==> src/rtl/rsp_buff_pkg.sv <==
// Shared definitions for the controller-to-host response buffer.
// Holds the AXI region code, the register offsets within the response
// region, the status word bit positions, and the offset decode helper.
package rsp_buff_pkg;

  localparam logic [1:0] AXI_RSP_FIFO_REGION = 2'b10;
  localparam logic [3:0] RSP_DATA_OFS        = 4'h0;
  localparam logic [3:0] RSP_STAT_OFS        = 4'h4;

  localparam int RSP_STAT_OVF_BIT   = 31;
  localparam int RSP_STAT_FULL_BIT  = 9;
  localparam int RSP_STAT_EMPTY_BIT = 8;

  typedef enum logic [1:0] {
    RD_DATA = 2'd0,
    RD_STAT = 2'd1,
    RD_BAD  = 2'd2
  } rd_sel_e;

  function automatic rd_sel_e decode_ofs(input logic [3:0] ofs);
    rd_sel_e sel;
    case (ofs)
      RSP_DATA_OFS: sel = RD_DATA;
      RSP_STAT_OFS: sel = RD_STAT;
      default:      sel = RD_BAD;
    endcase
    return sel;
  endfunction

endpackage

==> src/rtl/rsp_fifo_core.sv <==
// Storage, pointers and occupancy count for the response FIFO.
// Ports:
//   clk, rst   - clock, asynchronous active-high reset (control state only)
//   push       - write push_data at the tail; caller guarantees not full
//   push_data  - word to store
//   pop        - advance the head; caller guarantees not empty
//   head_data  - word at the head of the FIFO
//   count      - number of stored words (0..ENT_NUM)
//   full/empty - count == ENT_NUM / count == 0
module rsp_fifo_core
  import rsp_buff_pkg::*;
#(
  parameter int ENT_NUM   = 4,
  parameter int DATA_SIZE = 32
) (
  input  logic                       clk,
  input  logic                       rst,
  input  logic                       push,
  input  logic [DATA_SIZE-1:0]       push_data,
  input  logic                       pop,
  output logic [DATA_SIZE-1:0]       head_data,
  output logic [$clog2(ENT_NUM):0]   count,
  output logic                       full,
  output logic                       empty
);

  localparam int PTR_W = $clog2(ENT_NUM);
  localparam int CNT_W = PTR_W + 1;

  logic [DATA_SIZE-1:0] mem [ENT_NUM];
  logic [PTR_W-1:0]     wr_ptr;
  logic [PTR_W-1:0]     rd_ptr;

  // Storage is deliberately left out of reset; only the pointers define validity.
  always_ff @(posedge clk) begin
    if (push) begin
      mem[wr_ptr] <= push_data;
    end
  end

  // Pointers wrap naturally because ENT_NUM is a power of two.
  always_ff @(posedge clk or posedge rst) begin
    if (rst) begin
      wr_ptr <= '0;
      rd_ptr <= '0;
      count  <= '0;
    end else begin
      if (push) wr_ptr <= wr_ptr + PTR_W'(1);
      if (pop)  rd_ptr <= rd_ptr + PTR_W'(1);
      case ({push, pop})
        2'b10:   count <= count + CNT_W'(1);
        2'b01:   count <= count - CNT_W'(1);
        default: count <= count;
      endcase
    end
  end

  assign head_data = mem[rd_ptr];
  assign full      = (count == CNT_W'(ENT_NUM));
  assign empty     = (count == '0);

endmodule

==> src/rtl/rsp_buff.sv <==
// Response buffer: the controller pushes result words, the host drains them
// with AXI reads to the response region.
// Ports:
//   clk, rst            - clock, asynchronous active-high reset
//   axi_rd_vld          - single-cycle read request strobe
//   axi_rd_addr         - read address, bits [3:0] pick data (0x0) or status (0x4)
//   axi_rd_region       - region decode; only AXI_RSP_FIFO_REGION is answered
//   axi_rd_data         - read data, valid while axi_rd_done is high
//   axi_rd_done         - one-cycle completion pulse, one cycle after the request
//   axi_rd_err          - SLVERR qualifier for axi_rd_done
//   ctrl_rsp_buff_vld   - controller push strobe
//   ctrl_rsp_buff_data  - controller push word
//   rsp_buff_ctrl_rdy   - FIFO can accept a push this cycle
//   rsp_buff_empty      - FIFO holds no words
module rsp_buff
  import rsp_buff_pkg::*;
#(
  parameter int ARADDR_WIDTH = 11,
  parameter int RDATA_WIDTH  = 32,
  parameter int ENT_NUM      = 4,
  parameter int CNT_WIDTH    = $clog2(ENT_NUM) + 1
) (
  input  logic                    clk,
  input  logic                    rst,
  input  logic                    axi_rd_vld,
  input  logic [ARADDR_WIDTH-1:0] axi_rd_addr,
  input  logic [1:0]              axi_rd_region,
  output logic [RDATA_WIDTH-1:0]  axi_rd_data,
  output logic                    axi_rd_done,
  output logic                    axi_rd_err,
  input  logic                    ctrl_rsp_buff_vld,
  input  logic [RDATA_WIDTH-1:0]  ctrl_rsp_buff_data,
  output logic                    rsp_buff_ctrl_rdy,
  output logic                    rsp_buff_empty
);

  logic                   rd_qual;
  rd_sel_e                rd_sel;
  logic                   push;
  logic                   pop;
  logic                   ovf;
  logic                   ovf_set;
  logic                   stat_rd;
  logic                   full;
  logic                   empty;
  logic [CNT_WIDTH-1:0]   count;
  logic [RDATA_WIDTH-1:0] head_data;
  logic [RDATA_WIDTH-1:0] stat_word;
  logic [RDATA_WIDTH-1:0] rsp_data;
  logic                   rsp_err;
  logic                   unused_addr;

  assign unused_addr = ^axi_rd_addr[ARADDR_WIDTH-1:4];

  assign rd_qual = axi_rd_vld & (axi_rd_region == AXI_RSP_FIFO_REGION);
  assign rd_sel  = decode_ofs(axi_rd_addr[3:0]);
  assign stat_rd = rd_qual & (rd_sel == RD_STAT);
  assign pop     = rd_qual & (rd_sel == RD_DATA) & ~empty;

  // Ready comes from the registered count only; a pop in the same cycle
  // does not open room for a push.
  assign rsp_buff_ctrl_rdy = ~full;
  assign rsp_buff_empty    = empty;
  assign push              = ctrl_rsp_buff_vld & rsp_buff_ctrl_rdy;
  assign ovf_set           = ctrl_rsp_buff_vld & ~rsp_buff_ctrl_rdy;

  rsp_fifo_core #(
    .ENT_NUM   (ENT_NUM),
    .DATA_SIZE (RDATA_WIDTH)
  ) u_fifo (
    .clk       (clk),
    .rst       (rst),
    .push      (push),
    .push_data (ctrl_rsp_buff_data),
    .pop       (pop),
    .head_data (head_data),
    .count     (count),
    .full      (full),
    .empty     (empty)
  );

  always_comb begin
    stat_word                     = '0;
    stat_word[RSP_STAT_OVF_BIT]   = ovf;
    stat_word[RSP_STAT_FULL_BIT]  = full;
    stat_word[RSP_STAT_EMPTY_BIT] = empty;
    stat_word[CNT_WIDTH-1:0]      = count;
  end

  always_comb begin
    rsp_data = '0;
    rsp_err  = 1'b0;
    case (rd_sel)
      RD_DATA: begin
        rsp_data = empty ? '0 : head_data;
        rsp_err  = empty;
      end
      RD_STAT: rsp_data = stat_word;
      default: rsp_err  = 1'b1;
    endcase
  end

  // Sticky overflow; a new overflow beats the clear-on-status-read.
  always_ff @(posedge clk or posedge rst) begin
    if (rst) begin
      ovf <= 1'b0;
    end else if (ovf_set) begin
      ovf <= 1'b1;
    end else if (stat_rd) begin
      ovf <= 1'b0;
    end
  end

  // Stage p1: registered read response
  always_ff @(posedge clk or posedge rst) begin
    if (rst) begin
      axi_rd_done <= 1'b0;
      axi_rd_err  <= 1'b0;
      axi_rd_data <= '0;
    end else begin
      axi_rd_done <= rd_qual;
      if (rd_qual) begin
        axi_rd_err  <= rsp_err;
        axi_rd_data <= rsp_data;
      end
    end
  end

endmodule

==> config.mk <==
export PLATFORM = asap7
export DESIGN_NAME = rsp_buff
export DESIGN_NICKNAME = d
export VERILOG_FILES = /design/src/rtl/rsp_buff_pkg.sv /design/src/rtl/rsp_fifo_core.sv /design/src/rtl/rsp_buff.sv
export SDC_FILE = /design/constraint.sdc
export NUM_CORES = 1
export LEC_CHECK = 0
export BUFFER_PORTS_ARGS = -buffer_cell BUFx4_ASAP7_75t_R
export CAP_MARGIN = 20
export CORE_MARGIN = 2.5
export CORE_UTILIZATION = 52
export CORNER = WC
export CTS_CLUSTER_SIZE = 30
export DETAILED_ROUTE_END_ITERATION = 16
export GPL_ROUTABILITY_DRIVEN = 0
export PLACE_DENSITY = 0.76
export REMOVE_ABC_BUFFERS = 1
export SETUP_SLACK_MARGIN = 10.0
export SLEW_MARGIN = 20
export SYNTH_ARGS = -nofsm -noshare
export SYNTH_HDL_FRONTEND = slang
export SYNTH_SLANG_ARGS = --single-unit
==> constraint.sdc <==
# times in ps, capacitances in fF
create_clock -name clk -period 350 [get_ports clk]
set_clock_uncertainty 20 [all_clocks]
set_input_delay 35 -clock clk [delete_from_list [all_inputs] [get_ports clk]]
set_output_delay 35 -clock clk [all_outputs]
set_load 1 [all_outputs]
* Word level (Yosys, flattened, before mapping)
Memory sizes are Yosys's and may differ from the RTL's. Cells that the tools add are included.
Operators by class: add/sub/neg operators 4, $mul 0, div/mod/pow operators 0, order comparisons 0, equal/unequal tests 6, shifts and indexed selects 0, multiplexer cells 9, bitwise logic cells 8, reduce and logical (&&, ||, !) cells 5
Operators with widths (count):
- $pmux W32 S2 | 1
- $mux W32 | 1
- $and A1 B1 Y1 | 6
- $pmux W3 S2 | 1
- $add A2 B1 Y2 const B | 2
- $eq A2 B1 Y1 const B | 2
- $eq A2 B2 Y1 const B | 2
- $eq A4 B3 Y1 const B | 1
- $logic_not A4 Y1 | 1
- $mux W1 | 4
- $pmux W2 S2 | 1
- $reduce_bool A2 Y1 | 2
- $add A3 B1 Y3 const B | 1
- $eq A3 B3 Y1 const B | 1
- $logic_not A3 Y1 | 1
- $sub A3 B1 Y3 const B | 1
- $logic_not A2 Y1 | 1
- $not A1 Y1 | 2
- $pmux W1 S2 | 1
Word-level totals: bits in registers 42, bits in latches 0, bits in writable memories 128, bits in read-only memories 0, bits of input ports 49, word-level logic and storage cells 40, memories 1
Memory list:
- u_fifo.mem | words 4, bits a word 32, read ports 1, clocked after memory_dff 0, write ports 1, line rsp_fifo_core.sv:30 | logic [DATA_SIZE-1:0] mem [ENT_NUM];

* Longest topological paths before layout
Gate-level depths: netlist (run 1).
depth after elaboration 7, depth in mapped cells 8, gate-level depth less buffers 5

* Hierarchy
A second synthesis (run 1) with hierarchy kept.
Second synthesis, totals: cells, all modules 801, area total of the unflattened synthesis 113.870 um2
Modules (own cells, without submodules):
- rsp_fifo_core | instances 1, cells each 665, area each 91.140 um2
- rsp_buff | instances 1, cells each 136, area each 22.730 um2

* Worst setup path after synthesis (run 1)
Ideal clock, no wire load.
path kind flip-flop to flip-flop, start register u_fifo.count[0], end memory u_fifo.mem[1][0], data arrival time 344.6 ps, data required time 301.8 ps, setup slack -42.8 ps, stages on the path, launching flop included 8, buffers on the path 3, clock period less this slack 392.8 ps, cell sequence DFFASRHQNx1 BUFx6f NAND2x2 OA211x2 BUFx4f NAND2x2 BUFx3 OA21x2
On the way: cells in the longest elaborated chain, start to end 5
Ends and longest elaborated chain:
- start, declared | line rsp_fifo_core.sv:22 | output logic [$clog2(ENT_NUM):0] count,
- start signal, assigned | line rsp_fifo_core.sv:51 | 2'b10: count <= count + CNT_W'(1);
- start signal, assigned | line rsp_fifo_core.sv:52 | 2'b01: count <= count - CNT_W'(1);
- start signal, assigned | line rsp_fifo_core.sv:53 | default: count <= count;
- $eq A3 B3 Y1 | line rsp_fifo_core.sv:59 | assign full = (count == CNT_W'(ENT_NUM));
- $not A1 Y1 | line rsp_buff.sv:62 | assign rsp_buff_ctrl_rdy = ~full;
- $and A1 B1 Y1 | line rsp_buff.sv:64 | assign push = ctrl_rsp_buff_vld & rsp_buff_ctrl_rdy;
- $mux W1 | line rsp_fifo_core.sv:36 | if (push) begin
- $mux W1 (not written as such) | line rsp_fifo_core.sv:37 | mem[wr_ptr] <= push_data;
- end, declared | line rsp_fifo_core.sv:30
Every way passes these cells.

* Final worst setup path (run 1)
start register u_fifo.count[2], end memory u_fifo.mem[3][14]
The elaborated chain is that of the path after synthesis.

==> results.json, run 1 <==
{
  "status": "finished, violations left",
  "violations": "negative setup slack",
  "cts.sinks": 170,
  "vdd_ir_drop_max_v": 0.00592,
  "cp_cell_sequence": "BUFx3 -> OA211x2 -> BUFx6f -> NAND2x2 -> BUFx6f -> OA21x2",
  "critPathLaunchType": "flip-flop",
  "dp_hpwl_um": 1590,
  "dieHeight_um": 19.7,
  "io-pin-count": 85,
  "start_util_pct": 53.6,
  "hold_ws_ps": 6.25,
  "crit_required_ps": 433,
  "cts_tree": "built",
  "postLayoutCellArea_um2": 145,
  "end_kind": "flip-flop",
  "crit_slowest_cell": "DFFASRHQNx1",
  "path_clk_slew_ps": 26,
  "cts-root-buf": "BUFx4",
  "yosys.area.top_type": "DFFHQNx1",
  "finalWorstSetupSlack_ps": -72.4,
  "netlist.area_leader.share_pct": 33.2,
  "drt-total-wl_um": 2510,
  "yosys_warnings": 1,
  "fillers": 1012,
  "die_area_um2": 388,
  "cp.buffers_inverters": 3,
  "ys_seq_area_share_pct": 47.4,
  "fin_util_pct": 69.4,
  "finalHoldViolations": 0,
  "slowest_delay_ps": 116,
  "port_buffers": 77,
  "drive_gt1_share_pct": 45.9,
  "cp_top_family": "buffers and inverters",
  "worst_ep_arrival_time_ps": 506,
  "firstDrtPassIters": 4,
  "path_max_fanout": 13,
  "power.internal_mw": 1.55,
  "syn_avg_cell_area_um2": 0.136,
  "synthToLayoutAreaGrowth_pct": 29.3,
  "powerDensity_nw_per_um2": 15600,
  "placed_cell_area_um2": 125,
  "cap_violations": 0,
  "p_total_mw": 2.26,
  "ys_types": 33,
  "fin_setup_tns_ps": -8771,
  "grt_pass1_wl_um": 3840,
  "ys_seq_elements": 170,
  "grt_usage_pct": 7.60,
  "insertion_delay_ps": 126,
  "finalSetupViolCount": 170,
  "vias_per_cell": 6.88,
  "synth_most_common_cell": "DFFHQNx1",
  "cts_buffers": 17,
  "p_sw_mw": 0.712,
  "rows": 53,
  "num-nets-final": 1169,
  "synthCells": 829,
  "power_frac_seq_pct": 38.6,
  "path_common_cell": "BUFx6f",
  "clockBufferDepth": 2,
  "grt_max_degree": 29,
  "htreeDepth": 4,
  "hp-class": "input port to flip-flop",
  "dr.first_iter.drc_count": 219,
  "p_clk_share_pct": 18.5,
  "synth.area.top_cells": "DFFHQNx1 33%, DFFASRHQNx1 14%, AO21x1 9.8%",
  "timing.slew.headroom_pct": 58.9,
  "synth_ff_type": "DFFHQNx1",
  "grt-ovfl-total": 0,
  "rsz0062_at_grt": "true",
  "core_um2": 209,
  "slew_viol_final": 0,
  "ys_top_cells_by_count": "128 x DFFHQNx1, 126 x AO21x1, 106 x INVx1, 67 x NOR2x1, 65 x NAND2x1",
  "p_comb_share_pct": 43.0,
  "min_period_ps": 422,
  "antenna_left": 0,
  "max_freq_mhz": 2370,
  "critical_path_class": "flip-flop to flip-flop",
  "syn-cell-area_um2": 112,
  "synth-async-reset-ratio_pct": 24.7,
  "swShare_pct": 31.5,
  "n_antenna_cell": 0,
  "drc": 0,
  "die_x_um": 19.7,
  "period_share_pct": 121,
  "routedWlPerCell_um": 2.03,
  "power.leakage_nw": 1880,
  "grt_pass1_vias": 7527,
  "worst_pin_slew_ps": 132,
  "num_vias": 8524
}
cell type report:
cell class	count	area [µm²]	area share [%]
clock inverter	8	1.02	0.703
multi-input combinational	490	48.5	33.4
tie	42	1.84	1.26
sequential	170	53.2	36.7
inverter	107	4.83	3.32
tap	106	3.09	2.13
clock buffer	24	4.90	3.37
timing repair buffer	292	27.9	19.2
placed cells by master, fill, tap and decap left out, types with 2 or more instances in the layout:
cell type | netlist | routed
BUFx2 | 36 | 153
DFFHQNx1 | 128 | 128
AO21x1 | 126 | 126
INVx1 | 106 | 97
NOR2x1 | 67 | 64
NAND2x1 | 65 | 62
OA21x2 | 60 | 60
OA211x2 | 59 | 59
BUFx4 | 0 | 46
DFFASRHQNx1 | 42 | 42
TIEHIx1 | 1 | 42
AND3x1 | 35 | 35
AO21x2 | 32 | 32
BUFx6f | 6 | 30
BUFx4f | 3 | 30
BUFx3 | 11 | 27
BUFx10 | 0 | 21
INVx2 | 1 | 10
OR2x2 | 7 | 7
OAI21x1 | 7 | 7
XNOR2x2 | 7 | 7
BUFx12f | 8 | 7
NAND2x2 | 2 | 5
AO222x2 | 5 | 5
NOR2x2 | 0 | 3
OR4x1 | 3 | 3
INVx6 | 0 | 3
OR3x1 | 2 | 2
AND2x6 | 0 | 2
AND3x4 | 0 | 2
INVx3 | 0 | 2
INVx5 | 0 | 2
AND2x4 | 1 | 2
kinds of logic after synthesis:
group           share of synthesized area [%]
compound gates                           26.4
simple gates                             14.9
buf+inv                                  10.3
flops                                    47.4
xor+xnor                                0.999
other cells                            0.0389
flip-flops by register name, summed over array words and instances (netlist names):
| register | flops |
|---|---|
| u_fifo.mem | 128 |
| axi_rd_data | 32 |
| u_fifo.count | 3 |
| u_fifo.rd_ptr | 2 |
| u_fifo.wr_ptr | 2 |
| axi_rd_done | 1 |
| axi_rd_err | 1 |
| ovf | 1 |
worst min-delay path, stage by stage:
cell and delay (ps):
BUFx2 23, BUFx4 39, OR2x2 44, AO32x1 34
final timing paths:
path	from	endpoint	slack, ps	cells past startpoint
max reg2reg	u_fifo.count[2]$_DFFE_PP0P_	u_fifo.mem[3][14]$_DFFE_PP_	-72	6
min in group asynchronous	rst	axi_rd_data[31]$_DFFE_PP0P_	23	6
max	u_fifo.count[2]$_DFFE_PP0P_	u_fifo.mem[3][14]$_DFFE_PP_	-72	6
max in group asynchronous	rst	u_fifo.wr_ptr[0]$_DFFE_PP0P_	211	6
min	axi_rd_region[0]	axi_rd_data[25]$_DFFE_PP0P_	6	4
min reg2reg	u_fifo.mem[1][14]$_DFFE_PP_	u_fifo.mem[1][14]$_DFFE_PP_	77	2
metal layers:
metal	global-route usage (%)	wire (µm)	vias to the layer above
M7	0	0	-
M6	0	0	0
M5	1.72	61	0
M4	2.70	320	62
M3	14.8	1190	537
M2	17.7	939	4635
M1	-	-	3290
per-stage QoR:
stage                     instances  setup WS (ps)
after floorplan                 806           -665
after global placement         1050          -46.5
after detailed placement       1050          -52.1
after CTS                      1205          -66.0
after global routing           1239          -80.4
final                          1239          -72.4
timing repair:
| item | in CTS | in global routing |
|---|---|---|
| hold endpoints to repair | 155 | 0 |
| cloned | 7 | 4 |
| endpoints found under the setup margin | 168 | 203 |
| pin swaps | 11 | 7 |
| gates resized for setup | 36 | 64 |
| hold buffers | 107 | 0 |
| setup buffers | 9 | 31 |
power by group through the flow:
stage	logic, mW	clock network (mW)	registers, mW
2_1_floorplan	0.633	0	0.911
3_3_place_gp	0.854	0	0.882
3_5_place_dp	0.861	0	0.884
4_1_cts	0.926	0.418	0.871
5_1_grt	1.02	0.432	0.881
6_report	0.972	0.417	0.872
Power figures use the tool's default switching activity.
==> inputs of run 2 (changes only) <==
SYNTH_HIERARCHICAL = 1   (was not set)
SYNTH_MINIMUM_KEEP_SIZE = 0   (was not set)
==> run 2 against run 1 <==
Effect of this change:
- the run still ends with negative setup slack unresolved
- combinational power is 17% higher
- maximum frequency decreased by 0.87%
- worst hold slack better by 1.3 ps
- largest power group unchanged
==> results.json, run 2 <==
{
  "path_clk_slew_ps": 24,
  "worst-path-stages": 9,
  "violations": "negative setup slack",
  "synth_most_common_cell": "NOR2x1",
  "r2r-end": "u_fifo/mem[3][10]$_DFFE_PP_",
  "period_share_pct": 122,
  "synth_comb_area_leader": "compound AO/OA/AOI/OAI gates",
  "powerDensity_nw_per_um2": 16500,
  "dp_hpwl_um": 1480,
  "finalSetupViolCount": 169,
  "end_kind": "flip-flop",
  "syn-cell-area_um2": 114,
  "synth_xor_area_share_pct": 0.986,
  "max_freq_mhz": 2350,
  "drt-total-wl_um": 2560,
  "path_max_fanout": 9,
  "crit_start": "u_fifo/count[2]$_DFFE_PP0P_",
  "core_um2": 215,
  "mostFrequentLayoutCell": "BUFx2",
  "ys_seq_area_share_pct": 46.8,
  "fin_setup_tns_ps": -10607,
  "placed_cell_area_um2": 125,
  "fin_util_pct": 71.3,
  "rows": 54,
  "seq_area_um2": 53.2,
  "finalWorstSetupSlack_ps": -76.1,
  "syn_avg_cell_area_um2": 0.142,
  "r2r_start": "u_fifo/count[2]$_DFFE_PP0P_",
  "grt_pass1_vias": 7298,
  "slowest_delay_ps": 97,
  "dieHeight_um": 19.8,
  "synthToLayoutAreaGrowth_pct": 34.6,
  "regMostFlops": "u_fifo/mem",
  "vdd_ir_drop_max_v": 0.00622,
  "final_cell_mix": "148 x BUFx2, 128 x DFFHQNx1, 84 x AO21x2",
  "timing.slew.headroom_pct": 51.7,
  "start_util_pct": 53.0,
  "die_x_um": 19.8,
  "crit_path_end": "u_fifo/mem[3][10]$_DFFE_PP_",
  "num-nets-final": 1150,
  "largest_reg_flops": 128,
  "num_vias": 8139,
  "die_area_um2": 392,
  "dr.first_iter.drc_count": 133,
  "clockBufferDepth": 2,
  "postLayoutCellArea_um2": 153,
  "slew_viol_final": 0,
  "cts_tree": "built",
  "cts-root-buf": "BUFx4",
  "hp-class": "input port to asynchronous set/reset pin",
  "fillers": 923,
  "synth-async-reset-ratio_pct": 24.7,
  "synth_ff_type": "DFFHQNx1",
  "crit_slowest_cell": "DFFASRHQNx1",
  "synth_fa_ha_area_share_pct": 0,
  "cts_buffers": 17,
  "grt-ovfl-total": 0,
  "cp_top_family": "simple AND/OR/NAND/NOR gates",
  "grt_pass1_wl_um": 3580,
  "routedWlPerCell_um": 2.09,
  "worst_ep_arrival_time_ps": 507,
  "r2r_cells": 9,
  "finalHoldViolations": 0,
  "grt_usage_pct": 6.93,
  "cap_violations": 0,
  "ff2ff_setup_slack_ps": -76,
  "critPathLaunchType": "flip-flop",
  "pre_cts_ws_ps": -74.6,
  "netlist.area_leader.share_pct": 32.8,
  "synth-compound-area-share_pct": 25.1,
  "synthSimpleGateAreaFrac_pct": 17.0,
  "grt_max_degree": 35,
  "fin_cells": 1222,
  "firstDrtPassIters": 3,
  "synth.area.top_cells": "DFFHQNx1 33%, DFFASRHQNx1 14%, NOR2x1 10%",
  "crit_required_ps": 431,
  "worst_pin_slew_ps": 155,
  "synthCells": 801,
  "multiInputGateArea_um2": 54.4,
  "p_total_mw": 2.53,
  "ys_seq_elements": 170,
  "dpl.cell_count": 1029,
  "min_period_ps": 426,
  "rsz0062_at_grt": "true",
  "cts.sinks": 170,
  "drive_gt1_share_pct": 54.4,
  "n_antenna_cell": 0,
  "io-pin-count": 85,
  "status": "finished, violations left",
  "critical_path_class": "flip-flop to flip-flop",
  "hold_ws_ps": 7.57,
  "vias_per_cell": 6.66,
  "port_buffers": 77,
  "ys_top_cells_by_count": "131 x NOR2x1, 128 x DFFHQNx1, 84 x AO21x2, 82 x INVx1, 79 x AO21x1",
  "yosys.area.top_type": "DFFHQNx1",
  "antenna_left": 0,
  "cp.buffers_inverters": 4,
  "yosys_warnings": 33,
  "htreeDepth": 4,
  "cp_cell_sequence": "INVx1 -> AND3x2 -> INVx2 -> AND2x4 -> BUFx6f -> AND3x4 -> BUFx12f -> NOR2x1 -> AO21x1",
  "largest_registers": "u_fifo/mem (128), axi_rd_data (32), u_fifo/count (3)",
  "power.leakage_nw": 2080,
  "insertion_delay_ps": 128,
  "ys_types": 33,
  "drc": 0
}
run 2: cells by family after synthesis:
| group | Yosys count |
|---|---|
| buffers and inverters | 139 |
| AO/OA/AOI/OAI | 268 |
| XOR/XNOR | 7 |
| AND/OR/NAND/NOR | 215 |
| other | 2 |
| flip-flops | 170 |
run 2: worst min path at each step:
stage | start | end | slack [ps] | cells after the start
after global routing | axi_rd_vld | axi_rd_done$_DFF_PP0_ | 4 | 5
after floorplan | rst | u_fifo/count[0]$_DFFE_PP0P_ | 10 | 1
after global placement | rst | u_fifo/count[1]$_DFFE_PP0P_ | 58 | 2
after CTS | rst | u_fifo/rd_ptr[0]$_DFFE_PP0P_ | 2 | 5
after detailed placement | rst | axi_rd_data[0]$_DFFE_PP0P_ | 47 | 2
final | rst | u_fifo/count[1]$_DFFE_PP0P_ | 8 | 5
run 2: timing repair:
| item | 4_1_cts | 5_1_grt |
|---|---|---|
| endpoints found under the hold margin | 179 | 1 |
| gates cloned | 0 | 22 |
| hold buffers | 109 | 3 |
| setup buffers | 6 | 24 |
| pin swaps | 2 | 7 |
| gates resized for setup | 26 | 177 |
| endpoints found under the setup margin | 170 | 202 |
run 2: tightest hold or removal path: stages:
cell and delay, ps:
BUFx2 23, BUFx2 28, BUFx4 37, BUFx2 31, INVx1 45
run 2: per-layer routing:
| metal | routed length, µm | track usage (%) | up-vias |
|---|---|---|---|
| M1 | - | - | 3194 |
| M2 | 1030 | 15.9 | 4486 |
| M3 | 1250 | 13.6 | 408 |
| M4 | 211 | 2.38 | 51 |
| M5 | 64 | 1.89 | 0 |
| M6 | 0 | 0 | 0 |
| M7 | 0 | 0 | - |
run 2: layout make-up:
type | count | area share (%)
timing repair buffer | 294 | 20.0
inverter | 84 | 2.49
clock inverter | 4 | 0.238
tie | 42 | 1.20
sequential | 170 | 34.7
clock buffer | 28 | 3.81
multi-input combinational | 492 | 35.5
tap | 108 | 2.05
run 2: where the power goes:
group | internal [mW] | switching (mW)
logic | 0.677 | 0.464
registers | 0.771 | 0.175
clock network | 0.276 | 0.169
total | 1.72 | 0.808
==> inputs of run 3 (changes only) <==
PLACE_DENSITY = 0.73   (was 0.76)
SLEW_MARGIN = not set   (was 20)
clock period = 404 ps   (was 350 ps; I/O delays follow)
==> run 3 against run 2 <==
Effect of this change:
- highest routed layer unchanged
- clock power shrank 18%
- register-to-register slack improved by 54 ps
- total power fell by 15%
- die area is the same
- routed wire length fell by 2.1%
- maximum frequency about the same
- first-iteration DRC count up 26%
- utilization down 1.5 points
- sequential share of layout area grew 0.73 points
- critical path depth shrank 1
- the flow still finishes with violations (negative setup slack)
- combinational power down 14%
- global-route usage down 0.060 points
==> results.json, run 3 (synthesized netlist as in run 2, its figures left out) <==
{
  "firstDrtPassIters": 3,
  "violations": "negative setup slack",
  "r2r-end": "u_fifo/mem[2][13]$_DFFE_PP_",
  "max_freq_mhz": 2350,
  "crit_start": "u_fifo/count[2]$_DFFE_PP0P_",
  "num_vias": 8018,
  "finalWorstSetupSlack_ps": -22.0,
  "worst_pin_slew_ps": 262,
  "cts_buffers": 17,
  "path_max_fanout": 12,
  "grt-ovfl-total": 0,
  "end_kind": "flip-flop",
  "insertion_delay_ps": 125,
  "dp_hpwl_um": 1430,
  "hp-class": "input port to flip-flop",
  "mostFrequentLayoutCell": "DFFHQNx1",
  "grt_pass1_wl_um": 3490,
  "dr_wl_m3_um": 1210,
  "dr.first_iter.drc_count": 168,
  "grt_max_degree": 36,
  "ff2ff_setup_slack_ps": -22,
  "cts.sinks": 170,
  "synthToLayoutAreaGrowth_pct": 31.8,
  "period_share_pct": 105,
  "vdd_ir_drop_max_v": 0.00521,
  "r2r_cells": 8,
  "wl_m2_um": 1010,
  "powerDensity_nw_per_um2": 14400,
  "clockBufferDepth": 2,
  "slew_viol_final": 0,
  "core_um2": 215,
  "n_antenna_cell": 0,
  "vias_per_cell": 6.72,
  "min_period_ps": 426,
  "finalHoldViolations": 0,
  "routedWlPerCell_um": 2.10,
  "worst_ep_arrival_time_ps": 508,
  "timing.slew.headroom_pct": 18.2,
  "die_x_um": 19.8,
  "cts-root-buf": "BUFx4",
  "largest_registers": "u_fifo/mem (128), axi_rd_data (32), u_fifo/count (3)",
  "num-nets-final": 1122,
  "grt_pass1_vias": 6891,
  "critical_path_class": "flip-flop to flip-flop",
  "final_cell_mix": "128 x DFFHQNx1, 125 x BUFx2, 84 x AO21x2",
  "drive_gt1_share_pct": 52.0,
  "p_total_mw": 2.16,
  "path_clk_slew_ps": 25,
  "crit_required_ps": 486,
  "power.leakage_nw": 2010,
  "grt_usage_pct": 6.87,
  "htreeDepth": 4,
  "rsz0062_at_grt": "true",
  "largest_reg_flops": 128,
  "crit_path_end": "u_fifo/mem[2][13]$_DFFE_PP_",
  "io-pin-count": 85,
  "die_area_um2": 392,
  "cts_tree": "built",
  "cap_violations": 0,
  "drc": 0,
  "status": "finished, violations left",
  "dr_wl_m4_um": 224,
  "finalSetupViolCount": 128,
  "critPathLaunchType": "flip-flop",
  "fin_setup_tns_ps": -1380,
  "dieHeight_um": 19.8,
  "port_buffers": 77,
  "regMostFlops": "u_fifo/mem",
  "drt-total-wl_um": 2500,
  "antenna_left": 0,
  "rows": 54,
  "start_util_pct": 53.0,
  "r2r_start": "u_fifo/count[2]$_DFFE_PP0P_"
}
-- run 3: critical path: stages (launching register included) --
cell and delay (ps):
DFFASRHQNx1 94, INVx1 23, AND3x1 43, INVx1 20
AND2x4 40, AND3x4 66, BUFx6f 47, NOR2x1 19
AO21x2 27
-- run 3: how the worst min path moves through the flow --
stage                      startpoint                          end  slack (ps)  cells after the start
2_1_floorplan                     rst  u_fifo/count[0]$_DFFE_PP0P_          15                      1
3_3_place_gp          ovf$_DFFE_PP0P_              ovf$_DFFE_PP0P_          63                      1
3_5_place_dp          ovf$_DFFE_PP0P_              ovf$_DFFE_PP0P_          63                      1
4_1_cts        ctrl_rsp_buff_data[13]  u_fifo/mem[0][13]$_DFFE_PP_        0.09                      4
5_1_grt              axi_rd_region[0]        axi_rd_done$_DFF_PP0_          -2                      4
6_report             axi_rd_region[0]        axi_rd_done$_DFF_PP0_           2                      4
-- run 3: area by class of cell --
cell class	instances	area [µm²]
clock buffers	26	5.25
clock inverters	6	0.729
fillers	1034	64.8
inverters	84	3.75
multi-input cells	491	53.8
flip-flops and latches	170	53.2
well taps	108	3.15
tie cells	42	1.84
repair buffers	267	28.4
-- run 3: repair_timing --
action,4_1_cts,5_1_grt
cloned,2,21
setup buffers,3,9
setup endpoints to repair,162,164
hold buffers,102,5
pin swaps,4,2
resized for setup,28,141
hold endpoints to repair,178,9
-- run 3: metrics by stage --
stage	hold WS, ps	cells	setup WS [ps]	util [%]	instance area (µm²)
after global placement	62.6	1020	-13.5	57.8	124
after CTS	0.0854	1159	-19.6	64.6	139
after global routing	-2.06	1194	-36.7	69.8	150
final	1.80	1194	-22.0	69.8	150
after floorplan	14.9	786	-579	-	108
after detailed placement	62.8	1020	-17.4	57.8	124
-- run 3: metal layers --
metal / vias to the layer above / global-route usage (%) / share of wire, %
M3: 399 / 13.4 / 48
M4: 55 / 2.51 / 9.0
M7: - / 0 / 0
M5: 0 / 1.61 / 2.4
M2: 4428 / 15.9 / 40
M1: 3136 / - / -
M6: 0 / 0 / 0
-- run 3: report_power, final --
group	internal (mW)	total, mW	leakage, nW	switching, mW
logic	0.582	0.980	1430	0.396
registers	0.668	0.816	473	0.148
clock network	0.217	0.364	116	0.147
